<file path="src/rtl/fifo_to_reg_ctrl_pkg.sv">
// Shared definitions for the FIFO-to-register frame loader: FSM encoding,
// default geometry and the byte-counter width helper.
package fifo_to_reg_ctrl_pkg;

    localparam int POS_ARRAY_DEF   = 8;
    localparam int FRAME_BYTES_DEF = 10;
    localparam int BYTE_OUT_DEF    = 8;

    typedef enum logic [2:0] {
        ST_IDLE,
        ST_READ,
        ST_CAPTURE,
        ST_DISCARD,
        ST_DONE
    } state_e;

    // Counter must be able to hold FRAME_BYTES itself (the terminal count).
    function automatic int cnt_width(input int frame_bytes);
        return $clog2(frame_bytes + 1);
    endfunction

endpackage

</file>
<file path="src/rtl/fifo_to_reg_ctrl_xor_chk.sv">
// Frame checksum accumulator: XORs the captured payload bytes and flags a
// mismatch against the trailer byte. Only built when FRAME_CHKSUM_EN is defined.
module frame_xor_chk
    import fifo_to_reg_ctrl_pkg::*;
#(
    parameter int BYTE_OUT = BYTE_OUT_DEF
) (
    input  logic                clk,
    input  logic                rst,
    input  logic                clr_i,
    input  logic                cap_i,
    input  logic                cmp_i,
    input  logic [BYTE_OUT-1:0] data_i,
    output logic                mismatch_o
);

    logic [BYTE_OUT-1:0] acc_q;
    logic                mis_q;

    always_ff @(posedge clk or posedge rst) begin
        if (rst) begin
            acc_q <= '0;
            mis_q <= 1'b0;
        end else if (clr_i) begin
            acc_q <= '0;
            mis_q <= 1'b0;
        end else begin
            if (cap_i) acc_q <= acc_q ^ data_i;
            if (cmp_i) mis_q <= (data_i != acc_q);
        end
    end

    assign mismatch_o = mis_q;

endmodule

</file>
<file path="src/rtl/fifo_to_reg_ctrl.sv">
// Reads fixed-length frames from a byte FIFO and strobes the first POS_ARRAY
// bytes into per-position registers. Optional checksum via FRAME_CHKSUM_EN.
module fifo_to_reg_ctrl
    import fifo_to_reg_ctrl_pkg::*;
#(
    parameter int POS_ARRAY   = POS_ARRAY_DEF,
    parameter int FRAME_BYTES = FRAME_BYTES_DEF,
    parameter int BYTE_OUT    = BYTE_OUT_DEF
) (
    input  logic                 clk,
    input  logic                 sys_rst_l,
    input  logic                 fifo_empty,
    output logic                 fifo_rd_en,
    input  logic [BYTE_OUT-1:0]  fifo_dout,
    output logic [BYTE_OUT-1:0]  byte_data,
    output logic [POS_ARRAY-1:0] load_en,
    output logic                 frame_valid,
    input  logic                 frame_ack,
    output logic                 frame_err
);

    localparam int CW = cnt_width(FRAME_BYTES);
    typedef logic [CW-1:0] cnt_t;

    state_e               state_q, state_d;
    cnt_t                 cnt_q, cnt_d;
    logic                 rd_q, rd_d;
    logic [BYTE_OUT-1:0]  byte_q, byte_d;
    logic [POS_ARRAY-1:0] load_q, load_d;
    cnt_t                 cnt_inc;

    assign cnt_inc = cnt_q + cnt_t'(1);

    // READ doubles as the starved-wait state: rd_q low means no read is in
    // flight yet, so keep polling fifo_empty with the position held.
    always_comb begin
        state_d = state_q;
        cnt_d   = cnt_q;
        rd_d    = 1'b0;
        byte_d  = byte_q;
        load_d  = '0;
        case (state_q)
            ST_IDLE: begin
                cnt_d = '0;
                if (!fifo_empty) begin
                    rd_d    = 1'b1;
                    state_d = ST_READ;
                end
            end
            ST_READ: begin
                if (rd_q)
                    state_d = (cnt_q < cnt_t'(POS_ARRAY)) ? ST_CAPTURE : ST_DISCARD;
                else if (!fifo_empty)
                    rd_d = 1'b1;
            end
            ST_CAPTURE, ST_DISCARD: begin
                cnt_d = cnt_inc;
                if (state_q == ST_CAPTURE) begin
                    byte_d = fifo_dout;
                    for (int i = 0; i < POS_ARRAY; i++)
                        load_d[i] = (cnt_q == cnt_t'(i));
                end
                if (cnt_inc == cnt_t'(FRAME_BYTES)) begin
                    state_d = ST_DONE;
                end else begin
                    state_d = ST_READ;
                    rd_d    = !fifo_empty;
                end
            end
            ST_DONE: begin
                if (frame_ack) state_d = ST_IDLE;
            end
            default: state_d = ST_IDLE;
        endcase
    end

    always_ff @(posedge clk or posedge sys_rst_l) begin
        if (sys_rst_l) begin
            state_q <= ST_IDLE;
            cnt_q   <= '0;
            rd_q    <= 1'b0;
            byte_q  <= '0;
            load_q  <= '0;
        end else begin
            state_q <= state_d;
            cnt_q   <= cnt_d;
            rd_q    <= rd_d;
            byte_q  <= byte_d;
            load_q  <= load_d;
        end
    end

    assign fifo_rd_en  = rd_q;
    assign byte_data   = byte_q;
    assign load_en     = load_q;
    assign frame_valid = (state_q == ST_DONE);

`ifdef FRAME_CHKSUM_EN
    logic chk_mismatch;

    // Only the first trailer byte carries the checksum.
    frame_xor_chk #(.BYTE_OUT(BYTE_OUT)) u_chk (
        .clk        (clk),
        .rst        (sys_rst_l),
        .clr_i      (state_q == ST_IDLE),
        .cap_i      (state_q == ST_CAPTURE),
        .cmp_i      ((state_q == ST_DISCARD) && (cnt_q == cnt_t'(POS_ARRAY))),
        .data_i     (fifo_dout),
        .mismatch_o (chk_mismatch)
    );

    assign frame_err = frame_valid & chk_mismatch;
`else
    assign frame_err = 1'b0;
`endif

endmodule

</file>
<file path="config.mk">
export PLATFORM = ihp-sg13g2
export DESIGN_NAME = fifo_to_reg_ctrl
export DESIGN_NICKNAME = d
export VERILOG_FILES = /design/src/rtl/fifo_to_reg_ctrl_pkg.sv /design/src/rtl/fifo_to_reg_ctrl_xor_chk.sv /design/src/rtl/fifo_to_reg_ctrl.sv
export SDC_FILE = /design/constraint.sdc
export NUM_CORES = 1
export LEC_CHECK = 0
export ABC_AREA = 1
export BUFFER_PORTS_ARGS = -buffer_cell sg13g2_buf_1
export CORE_AREA = 35 35 98 101
export CTS_CLUSTER_DIAMETER = 40
export CTS_CLUSTER_SIZE = 8
export DETAILED_ROUTE_END_ITERATION = 16
export DIE_AREA = 0 0 133 136
export GPL_TIMING_DRIVEN = 1
export HOLD_SLACK_MARGIN = 0.15
export PLACE_DENSITY = 0.74
export SLEW_MARGIN = 20
export SYNTH_ARGS = -nofsm -noshare
export SYNTH_HDL_FRONTEND = slang
export SYNTH_SLANG_ARGS = --single-unit
</file>
<file path="constraint.sdc">
create_clock -name clk -period 1.42 [get_ports clk]
set_clock_uncertainty 0.2 [all_clocks]
set_input_delay 0.071 -clock clk [delete_from_list [all_inputs] [get_ports clk]]
set_output_delay 0.071 -clock clk [all_outputs]
set_load 0.05 [all_outputs]
</file>
==> results of run 1 <==
[power breakdown]
part,internal (uW),switching [uW]
Clock,70.6,134
Sequential,1170,63.1
Combinational,376,490
[cells in the mapped netlist]
master,count
nor2_1,9
nor3_2,1
nand2_1,10
inv_4,1
o21ai_1,3
nand3_1,4
inv_1,10
mux2_2,8
nor2b_1,3
nand4_1,1
buf_8,1
buf_1,1
nand2_2,1
nor3_1,2
nand3b_1,1
a21oi_1,6
tielo,1
nor2_2,2
dfrbpq_1,24
nand2b_2,1
nand2b_1,1
[layer usage]
metal   global-route usage (%)  routed length [um]  vias to the layer above
Metal5                       0                   0                        -
Metal4                       0                  17                        0
Metal3                   5.081                1866                        4
Metal2                   7.252                1954                      369
Metal1                       -                   -                      422
[how the worst max path moves through the flow]
stage | from | end | depth (start not counted)
3_5_place_dp | state_q[2] | load_en[3] | 5
6_report | state_q[2] | byte_data[3] | 5
5_1_grt | state_q[2] | load_en[3] | 5
2_1_floorplan | state_q[2] | load_en[2] | 6
4_1_cts | state_q[2] | load_en[3] | 5
3_3_place_gp | state_q[2] | byte_data[3] | 5
[logic make-up after synthesis]
family / count (synthesis) / share of synthesized area [%]
AO/OA/AOI/OAI: 9 / 4.447
buffers and inverters: 13 / 5.237
flip-flops: 24 / 64.03
multiplexers: 8 / 8.696
other: 1 / 0.3953
AND/OR/NAND/NOR: 36 / 17.19
[worst reg2reg max path: stages, from the launching register on]
cell	delay, ns
dfrbpq_1	0.23
inv_4	0.05
nand2_2	0.05
nor2_2	0.18
buf_1	0.16
mux2_2	0.19
[flip-flops by register name, summed over array words and instances (netlist names)]
| signal | cells |
|---|---|
| load_en | 8 |
| byte_data | 8 |
| state_q | 3 |
| fifo_rd_en | 1 |
| cnt_q | 4 |
[layout make-up]
cell class / instances / area, um^2 / share of cell area, %
Tie cell: 1 / 7.258 / 0.3003
Multi-Input combinational cell: 53 / 557.0 / 23.05
Inverter: 11 / 65.32 / 2.703
Clock buffer: 5 / 45.36 / 1.877
Timing Repair Buffer: 53 / 566.1 / 23.42
Sequential cell: 24 / 1176 / 48.65
[stage by stage]
| step | power, uW | cells | hold WS, ns | utilization [%] |
|---|---|---|---|---|
| final | 2306 | 147 | 0.1457 | 63.55 |
| after global routing | 2403 | 147 | 0.1512 | 63.55 |
| after CTS | 2309 | 147 | 0.1507 | 63.55 |
| after detailed placement | 1964 | 122 | 0.01750 | 53.77 |
| after global placement | 1951 | 122 | 0.01087 | 53.77 |
| after floorplan | 1815 | 91 | -0.07628 | - |
[what timing repair did]
item / 4_1_cts / 5_1_grt
setup buffers: 0 / 0
hold buffers: 20 / 0
hold endpoints to repair: 24 / 0
==> flow_summary.toml, run 1 <==
[final_layout]
postLayoutCellArea_um2 = 2417
nets = 161
diodes = 0
n_fill_cell = 178
final_layout_size_suffix_gt1_share_pct = 12.93
layout_common_cells = "33 x buf_1, 24 x dfrbpq_1, 20 x dlygate4sd3_1"
final_common_cell = "buf_1"
syn_to_final_growth_pct = 31.62

[placed_design]
post-place-ws_ns = 0.2349
io_buffers = 29
hpwl_um = 2813
place_area_um2 = 2045
gp_congestion = 0.5384

[critical_path]
crit_type = "register to register"
reg2reg_from = "state_q[2]"
critPathRequiredTime_ns = 1.31
end_kind = "register"
path_max_fanout = 8
startpoint_type = "register"
r2r_cells = 5
slowest_delay_ns = 0.23
cp_slowest_cell = "dfrbpq_1"
rrSetupSlack_ns = 0.24
cpLargestDelayFamily = "flip-flops"
critPathArrivalTime_ns = 1.07
cp_cell_sequence = "inv_4 > nand2_2 > nor2_2 > buf_1 > mux2_2"
path_buf_inv = 2
r2r-end = "byte_data[3]"

[die]
start_util_pct = 48.28
n_tap_cell = 0
row_count = 16
ioPinCount = 31
dieArea_um2 = 18090
die_y_um = 136
coreArea_um2 = 3803
die_x_um = 133

[flow_run]
cap_violations = 0

[detailed_routing]
drt-initial-drc-count = 27
firstDrtPassIters = 4
post_drt_wl_per_cell_um = 26.10
drcViolationCount = 0
vias_per_cell = 5.408
routed_wl_um = 3837
vias = 795
antenna_left = 0

[clock_network]
clock_tree.root_cell = "buf_2"
cts_tree = "done"
cts-htree-levels = 2
ctsResizeCount = 0
numCtsBuffers = 5
cts_sinks = 24
clk_latency_ns = 0.21
clk_pin_slew_ns = 0.07
cts_buffer_depth = 2

[sta]
tns_ns = 0
tightest_slew_ns = 0.2503
fmaxAchievable_mhz = 847.3
worst_slack_ns = 0.2398
period_share_pct = 83.12
slew_headroom_pct = 90.02
drv_fanout = 0
final_hold_viol_count = 0
min_period_ns = 1.180
setup_violations = 0
final_max_slew_viol_count = 0
grt_setup_unrepaired = "false"

[global_route]
grt_pass1_vias = 842
grt.total_usage_pct = 3.022
grt_overflow = 0
grt_pass1_wl_um = 5803
grt_max_degree = 9
antenna_found_initial = 0

[synth]
synth_seq_cells = 24
synth.top_cell.area_share_pct = 64.03
syn_inst = 91
syn-cell-area_um2 = 1836
ys_seq_area_share_pct = 64.03
avgSynthCellArea_um2 = 20.18
synth.area.top_cells = "dfrbpq_1 64%, mux2_2 8.7%, nand2_1 4.0%"
ys_warn_count = 1
synth_nets = 103
synth.distinct_cells = 21
synth_largest_area_cell = "dfrbpq_1"

[power_and_ir_drop]
power_density_nw_per_um2 = 954.1
ir_worst_vdd_uv = 3221
p_leak_uw = 0.1054

[min_path]
hold_depth = 1
hp-class = "register to register"
hold_start = "byte_data[4]"
hold_end = "byte_data[4]"

[status]
status = "finished clean"
Power figures use the tool's default switching activity.
==> run 2, diff against run 1 <==
clock period = 1.2 ns   (was 1.42 ns; I/O delays follow)
==> run 2 against run 1 <==
  * Clock power rose by 17%
  * Cell area fell by 0.90%
  * Global-route usage barely moved
  * Sequential share of layout area rose by 0.44 points
  * Via count rose by 0.38%
  * Critical endpoint is now byte_data[1]
  * Highest routed layer unchanged
==> flow_summary.toml, run 2 (synthesis gave the netlist of run 1 again) <==
[sta]
tns_ns = 0
slew_headroom_pct = 90.29
setup_violations = 0
min_period_ns = 1.139
tightest_slew_ns = 0.2435
final_max_slew_viol_count = 0
drv_fanout = 0
fmaxAchievable_mhz = 878.0
final_hold_viol_count = 0
grt_setup_unrepaired = "false"
period_share_pct = 94.91

[clock_network]
numCtsBuffers = 5
cts_buffer_depth = 2
clock_tree.root_cell = "buf_2"
cts_sinks = 24
clk_latency_ns = 0.20
postCtsSetupBuffers = 0
cts-htree-levels = 2
clk_pin_slew_ns = 0.07
cts_tree = "done"

[critical_path]
path_max_fanout = 6
rrSetupSlack_ns = 0.06
critPathRequiredTime_ns = 1.08
critPathArrivalTime_ns = 1.02
end_kind = "register"
startpoint_type = "register"
crit_type = "register to register"

[final_layout]
final_cells = 145
seq_area_um2 = 1176
multi_input_area_um2 = 564.3
n_fill_cell = 192
layout_common_cells = "30 x buf_1, 24 x dfrbpq_1, 17 x dlygate4sd3_1"
syn_to_final_growth_pct = 30.43
diodes = 0
final_common_cell = "buf_1"
postLayoutCellArea_um2 = 2395
final_layout_size_suffix_gt1_share_pct = 16.55
nets = 159

[power_and_ir_drop]
p_leak_uw = 0.1042
pwr-share-seq_pct = 54.9
intPower_uw = 1875
ir_worst_vdd_uv = 8501
clkPwrFrac_pct = 8.9
power.switching_uw = 812.4
power_density_nw_per_um2 = 1122
p_sw_share_pct = 30.22
combinationalPowerShare_pct = 36.2

[die]
coreArea_um2 = 3803
start_util_pct = 48.28
die_x_um = 133
dieArea_um2 = 18090
row_count = 16
n_tap_cell = 0
die_y_um = 136
ioPinCount = 31

[detailed_routing]
drt-initial-drc-count = 27
vias_per_cell = 5.503
routed_wl_um = 3967
drcViolationCount = 0
vias = 798
antenna_left = 0
firstDrtPassIters = 4
post_drt_wl_per_cell_um = 27.36

[placed_design]
dp.cells = 123
io_buffers = 29
place_area_um2 = 2058
gp_congestion = 0.5369
hpwl_um = 3037

[global_route]
antenna_found_initial = 0
grt.total_usage_pct = 3.033
grt_pass1_vias = 787
grt_pass1_wl_um = 5846
grt_max_degree = 9
grt_overflow = 0

[flow_run]
cap_violations = 0

[status]
status = "finished clean"

[min_path]
hp-class = "register to register"
## run 2: cell count changes in the layout (fill, tap and decap cells not counted), sizes merged
cell | previous run | this run
dlygate4sd3 | 20 | 17
buf | 38 | 39
## run 2: path summary, 6_finish.rpt
path,startpoint,to,cells past startpoint
worst max-delay path,state_q[2],byte_data[1],5
worst min-delay path,byte_data[4],byte_data[4],1
worst max register to register,state_q[2],byte_data[1],5
worst min register to register,byte_data[4],byte_data[4],1
max in group asynchronous,sys_rst_l,load_en[1],4
min in group asynchronous,sys_rst_l,byte_data[1],3
## run 2: timing repair
action / 4_1_cts / 5_1_grt
endpoints found under the hold margin: 39 / 0
setup endpoints to repair: 0 / 2
gates resized for setup: 0 / 3
hold buffers: 17 / 0
## run 2: worst max-delay path: stages (launching register included)
cell	delay [ns]
dfrbpq_1	0.25
inv_4	0.05
nand2_2	0.06
nor2_2	0.13
buf_4	0.15
mux2_2	0.18
## run 2: final cells by class
class | count | area share, %
tie cells | 1 | 0.3030
inverters | 11 | 2.727
multi-input cells | 53 | 23.56
flip-flops and latches | 24 | 49.09
clock buffers | 5 | 1.894
repair buffers | 51 | 22.42
## run 2: per-stage QoR
stage	power, uW	utilization, %	setup WS [ns]	hold WS (ns)
after CTS	2699	62.60	0.05022	0.1525
after global placement	2317	54.10	0.1319	-0.001321
final	2688	62.98	0.06103	0.1474
after detailed placement	2349	54.10	0.08856	0.007926
after floorplan	2147	-	0.2146	-0.08728
after global routing	2807	62.98	0.01144	0.1593
## run 2: power groups by stage
stage	clock network (uW)	logic (uW)	registers [uW]
after global routing	274	1040	1490
after global placement	0	824	1490
after floorplan	0	398	1750
after CTS	251	976	1470
final	240	972	1480
after detailed placement	0	847	1500
## run 2: metal layers
metal | track usage, % | wire, um | up-vias
Metal2 | 7.759 | 2122 | 357
Metal5 | 0 | 0 | -
Metal1 | - | - | 425
Metal4 | 0 | 62 | 0
Metal3 | 4.729 | 1782 | 16
==> run 3, diff against run 2 <==
==> constraint.sdc (replaced) <==
create_clock -name clk -period 1.2 [get_ports clk]
set_clock_uncertainty 0.2 [all_clocks]
set_input_delay 0.12 -clock clk [delete_from_list [all_inputs] [get_ports clk]]
set_output_delay 0.12 -clock clk [all_outputs]
set_load 0.05 [all_outputs]
==> run 3 against run 2 <==
  * Sequential share of layout area fell by 0.30 points
  * Highest routed layer unchanged
  * Global-route usage grew 0.12 points
  * Setup slack better by 0.0074 ns
  * Hold slack improved by 0.0042 ns
  * Largest cell class unchanged
  * Via count grew 1.1%
  * Non-clock buffer count unchanged
  * Die area unchanged
  * Count of clock-buffer cells in the layout unchanged
==> flow_summary.toml, run 3 (synthesis gave the netlist of run 1 again) <==
[placed_design]
dp.cells = 123
io_buffers = 29
hpwl_um = 2957
place_area_um2 = 2054
gp_congestion = 0.5380
post-place-ws_ns = 0.08566

[power_and_ir_drop]
power.switching_uw = 833.6
ir_worst_vdd_uv = 5544
power_density_nw_per_um2 = 1137
combinationalPowerShare_pct = 37.0
p_total_uw = 2739
p_sw_share_pct = 30.44
pwr-share-seq_pct = 53.8
p_leak_uw = 0.1027
clkPwrFrac_pct = 9.2
intPower_uw = 1905

[sta]
tightest_slew_ns = 0.2454
setup_violations = 0
drv_fanout = 0
final_hold_viol_count = 0
period_share_pct = 94.30
worst_slack_ns = 0.06839
final_max_slew_viol_count = 0
grt_setup_unrepaired = "false"
slew_headroom_pct = 90.21
fmaxAchievable_mhz = 883.7
min_period_ns = 1.132
tns_ns = 0

[clock_network]
clk_latency_ns = 0.22
numCtsBuffers = 5
cts-htree-levels = 2
clk_pin_slew_ns = 0.07
clock_tree.root_cell = "buf_2"
cts_tree = "done"
cts_sinks = 24
cts_buffer_depth = 2

[detailed_routing]
vias_per_cell = 5.566
drt-initial-drc-count = 35
wl_metal4_um = 57
vias = 807
antenna_left = 0
wl_metal2_um = 2081
top_layer_used = "Metal4"
firstDrtPassIters = 4
routed_wl_um = 3993
drcViolationCount = 0
post_drt_wl_per_cell_um = 27.54
routed-wl-metal3_um = 1853

[critical_path]
startpoint_type = "register"
critPathArrivalTime_ns = 1.03
rrSetupSlack_ns = 0.07
crit_type = "register to register"
path_max_fanout = 6
critPathRequiredTime_ns = 1.09
end_kind = "register"

[final_layout]
nets = 159
layout_common_cells = "32 x buf_1, 24 x dfrbpq_1, 17 x dlygate4sd3_1"
syn_to_final_growth_pct = 31.23
final_cells = 145
final_layout_size_suffix_gt1_share_pct = 15.86
postLayoutCellArea_um2 = 2410
diodes = 0
final_common_cell = "buf_1"

[die]
die_x_um = 133
ioPinCount = 31
die_y_um = 136
coreArea_um2 = 3803
row_count = 16
start_util_pct = 48.28
dieArea_um2 = 18090
n_tap_cell = 0

[global_route]
grt.total_usage_pct = 3.155
grt_max_degree = 9
grt_overflow = 0
antenna_found_initial = 0
grt_pass1_wl_um = 5918
grt_pass1_vias = 833

[status]
status = "finished clean"

[min_path]
hp-class = "register to register"

[flow_run]
cap_violations = 0
run 3: per-layer routing:
| layer | vias to the layer above | global-route usage, % |
|---|---|---|
| Metal5 | - | 0 |
| Metal3 | 18 | 5.062 |
| Metal2 | 369 | 7.885 |
| Metal1 | 420 | - |
| Metal4 | 0 | 0 |
run 3: final timing paths:
check | endpoint | start | cells after the start
hold / removal | byte_data[4] | byte_data[4] | 1
hold reg to reg | byte_data[4] | byte_data[4] | 1
setup / recovery | byte_data[2] | state_q[2] | 5
setup reg to reg | byte_data[2] | state_q[2] | 5
min in group asynchronous | load_en[6] | sys_rst_l | 3
max in group asynchronous | byte_data[0] | sys_rst_l | 3
run 3: metrics by stage:
step           hold WS [ns]  utilization (%)
6_report             0.1516            63.36
5_1_grt              0.1633            63.36
4_1_cts              0.1503            62.55
3_5_place_dp        0.07436            54.01
3_3_place_gp        0.05858            54.01
2_1_floorplan      -0.02728                -
run 3: power by group through the flow:
stage | Sequential (uW) | Clock [uW] | Combinational [uW]
after floorplan | 1750 | 0 | 398
after global placement | 1490 | 0 | 824
after detailed placement | 1490 | 0 | 844
after CTS | 1460 | 258 | 1010
after global routing | 1490 | 284 | 1100
final | 1470 | 251 | 1010
run 3: final cells by class:
class / count / area, um^2
clock buffer: 5 / 45.36
fill: 191 / 1393
inverter: 11 / 65.32
multi-input combinational: 53 / 567.9
sequential: 24 / 1176
tie: 1 / 7.258
timing repair buffer: 51 / 547.9
run 3: worst max-delay path, stage by stage (launching register included):
cell	delay, ns
dfrbpq_1	0.24
inv_4	0.05
nand2_2	0.05
nor2_2	0.12
buf_4	0.16
mux2_2	0.19
run 3: timing repair:
| item | 4_1_cts | 5_1_grt |
|---|---|---|
| setup buffers | 0 | 0 |
| pin swaps | 0 | 0 |
| endpoints found under the setup margin | 1 | 2 |
| resized for setup | 1 | 5 |
| hold buffers | 17 | 0 |
| hold endpoints to repair | 14 | 0 |
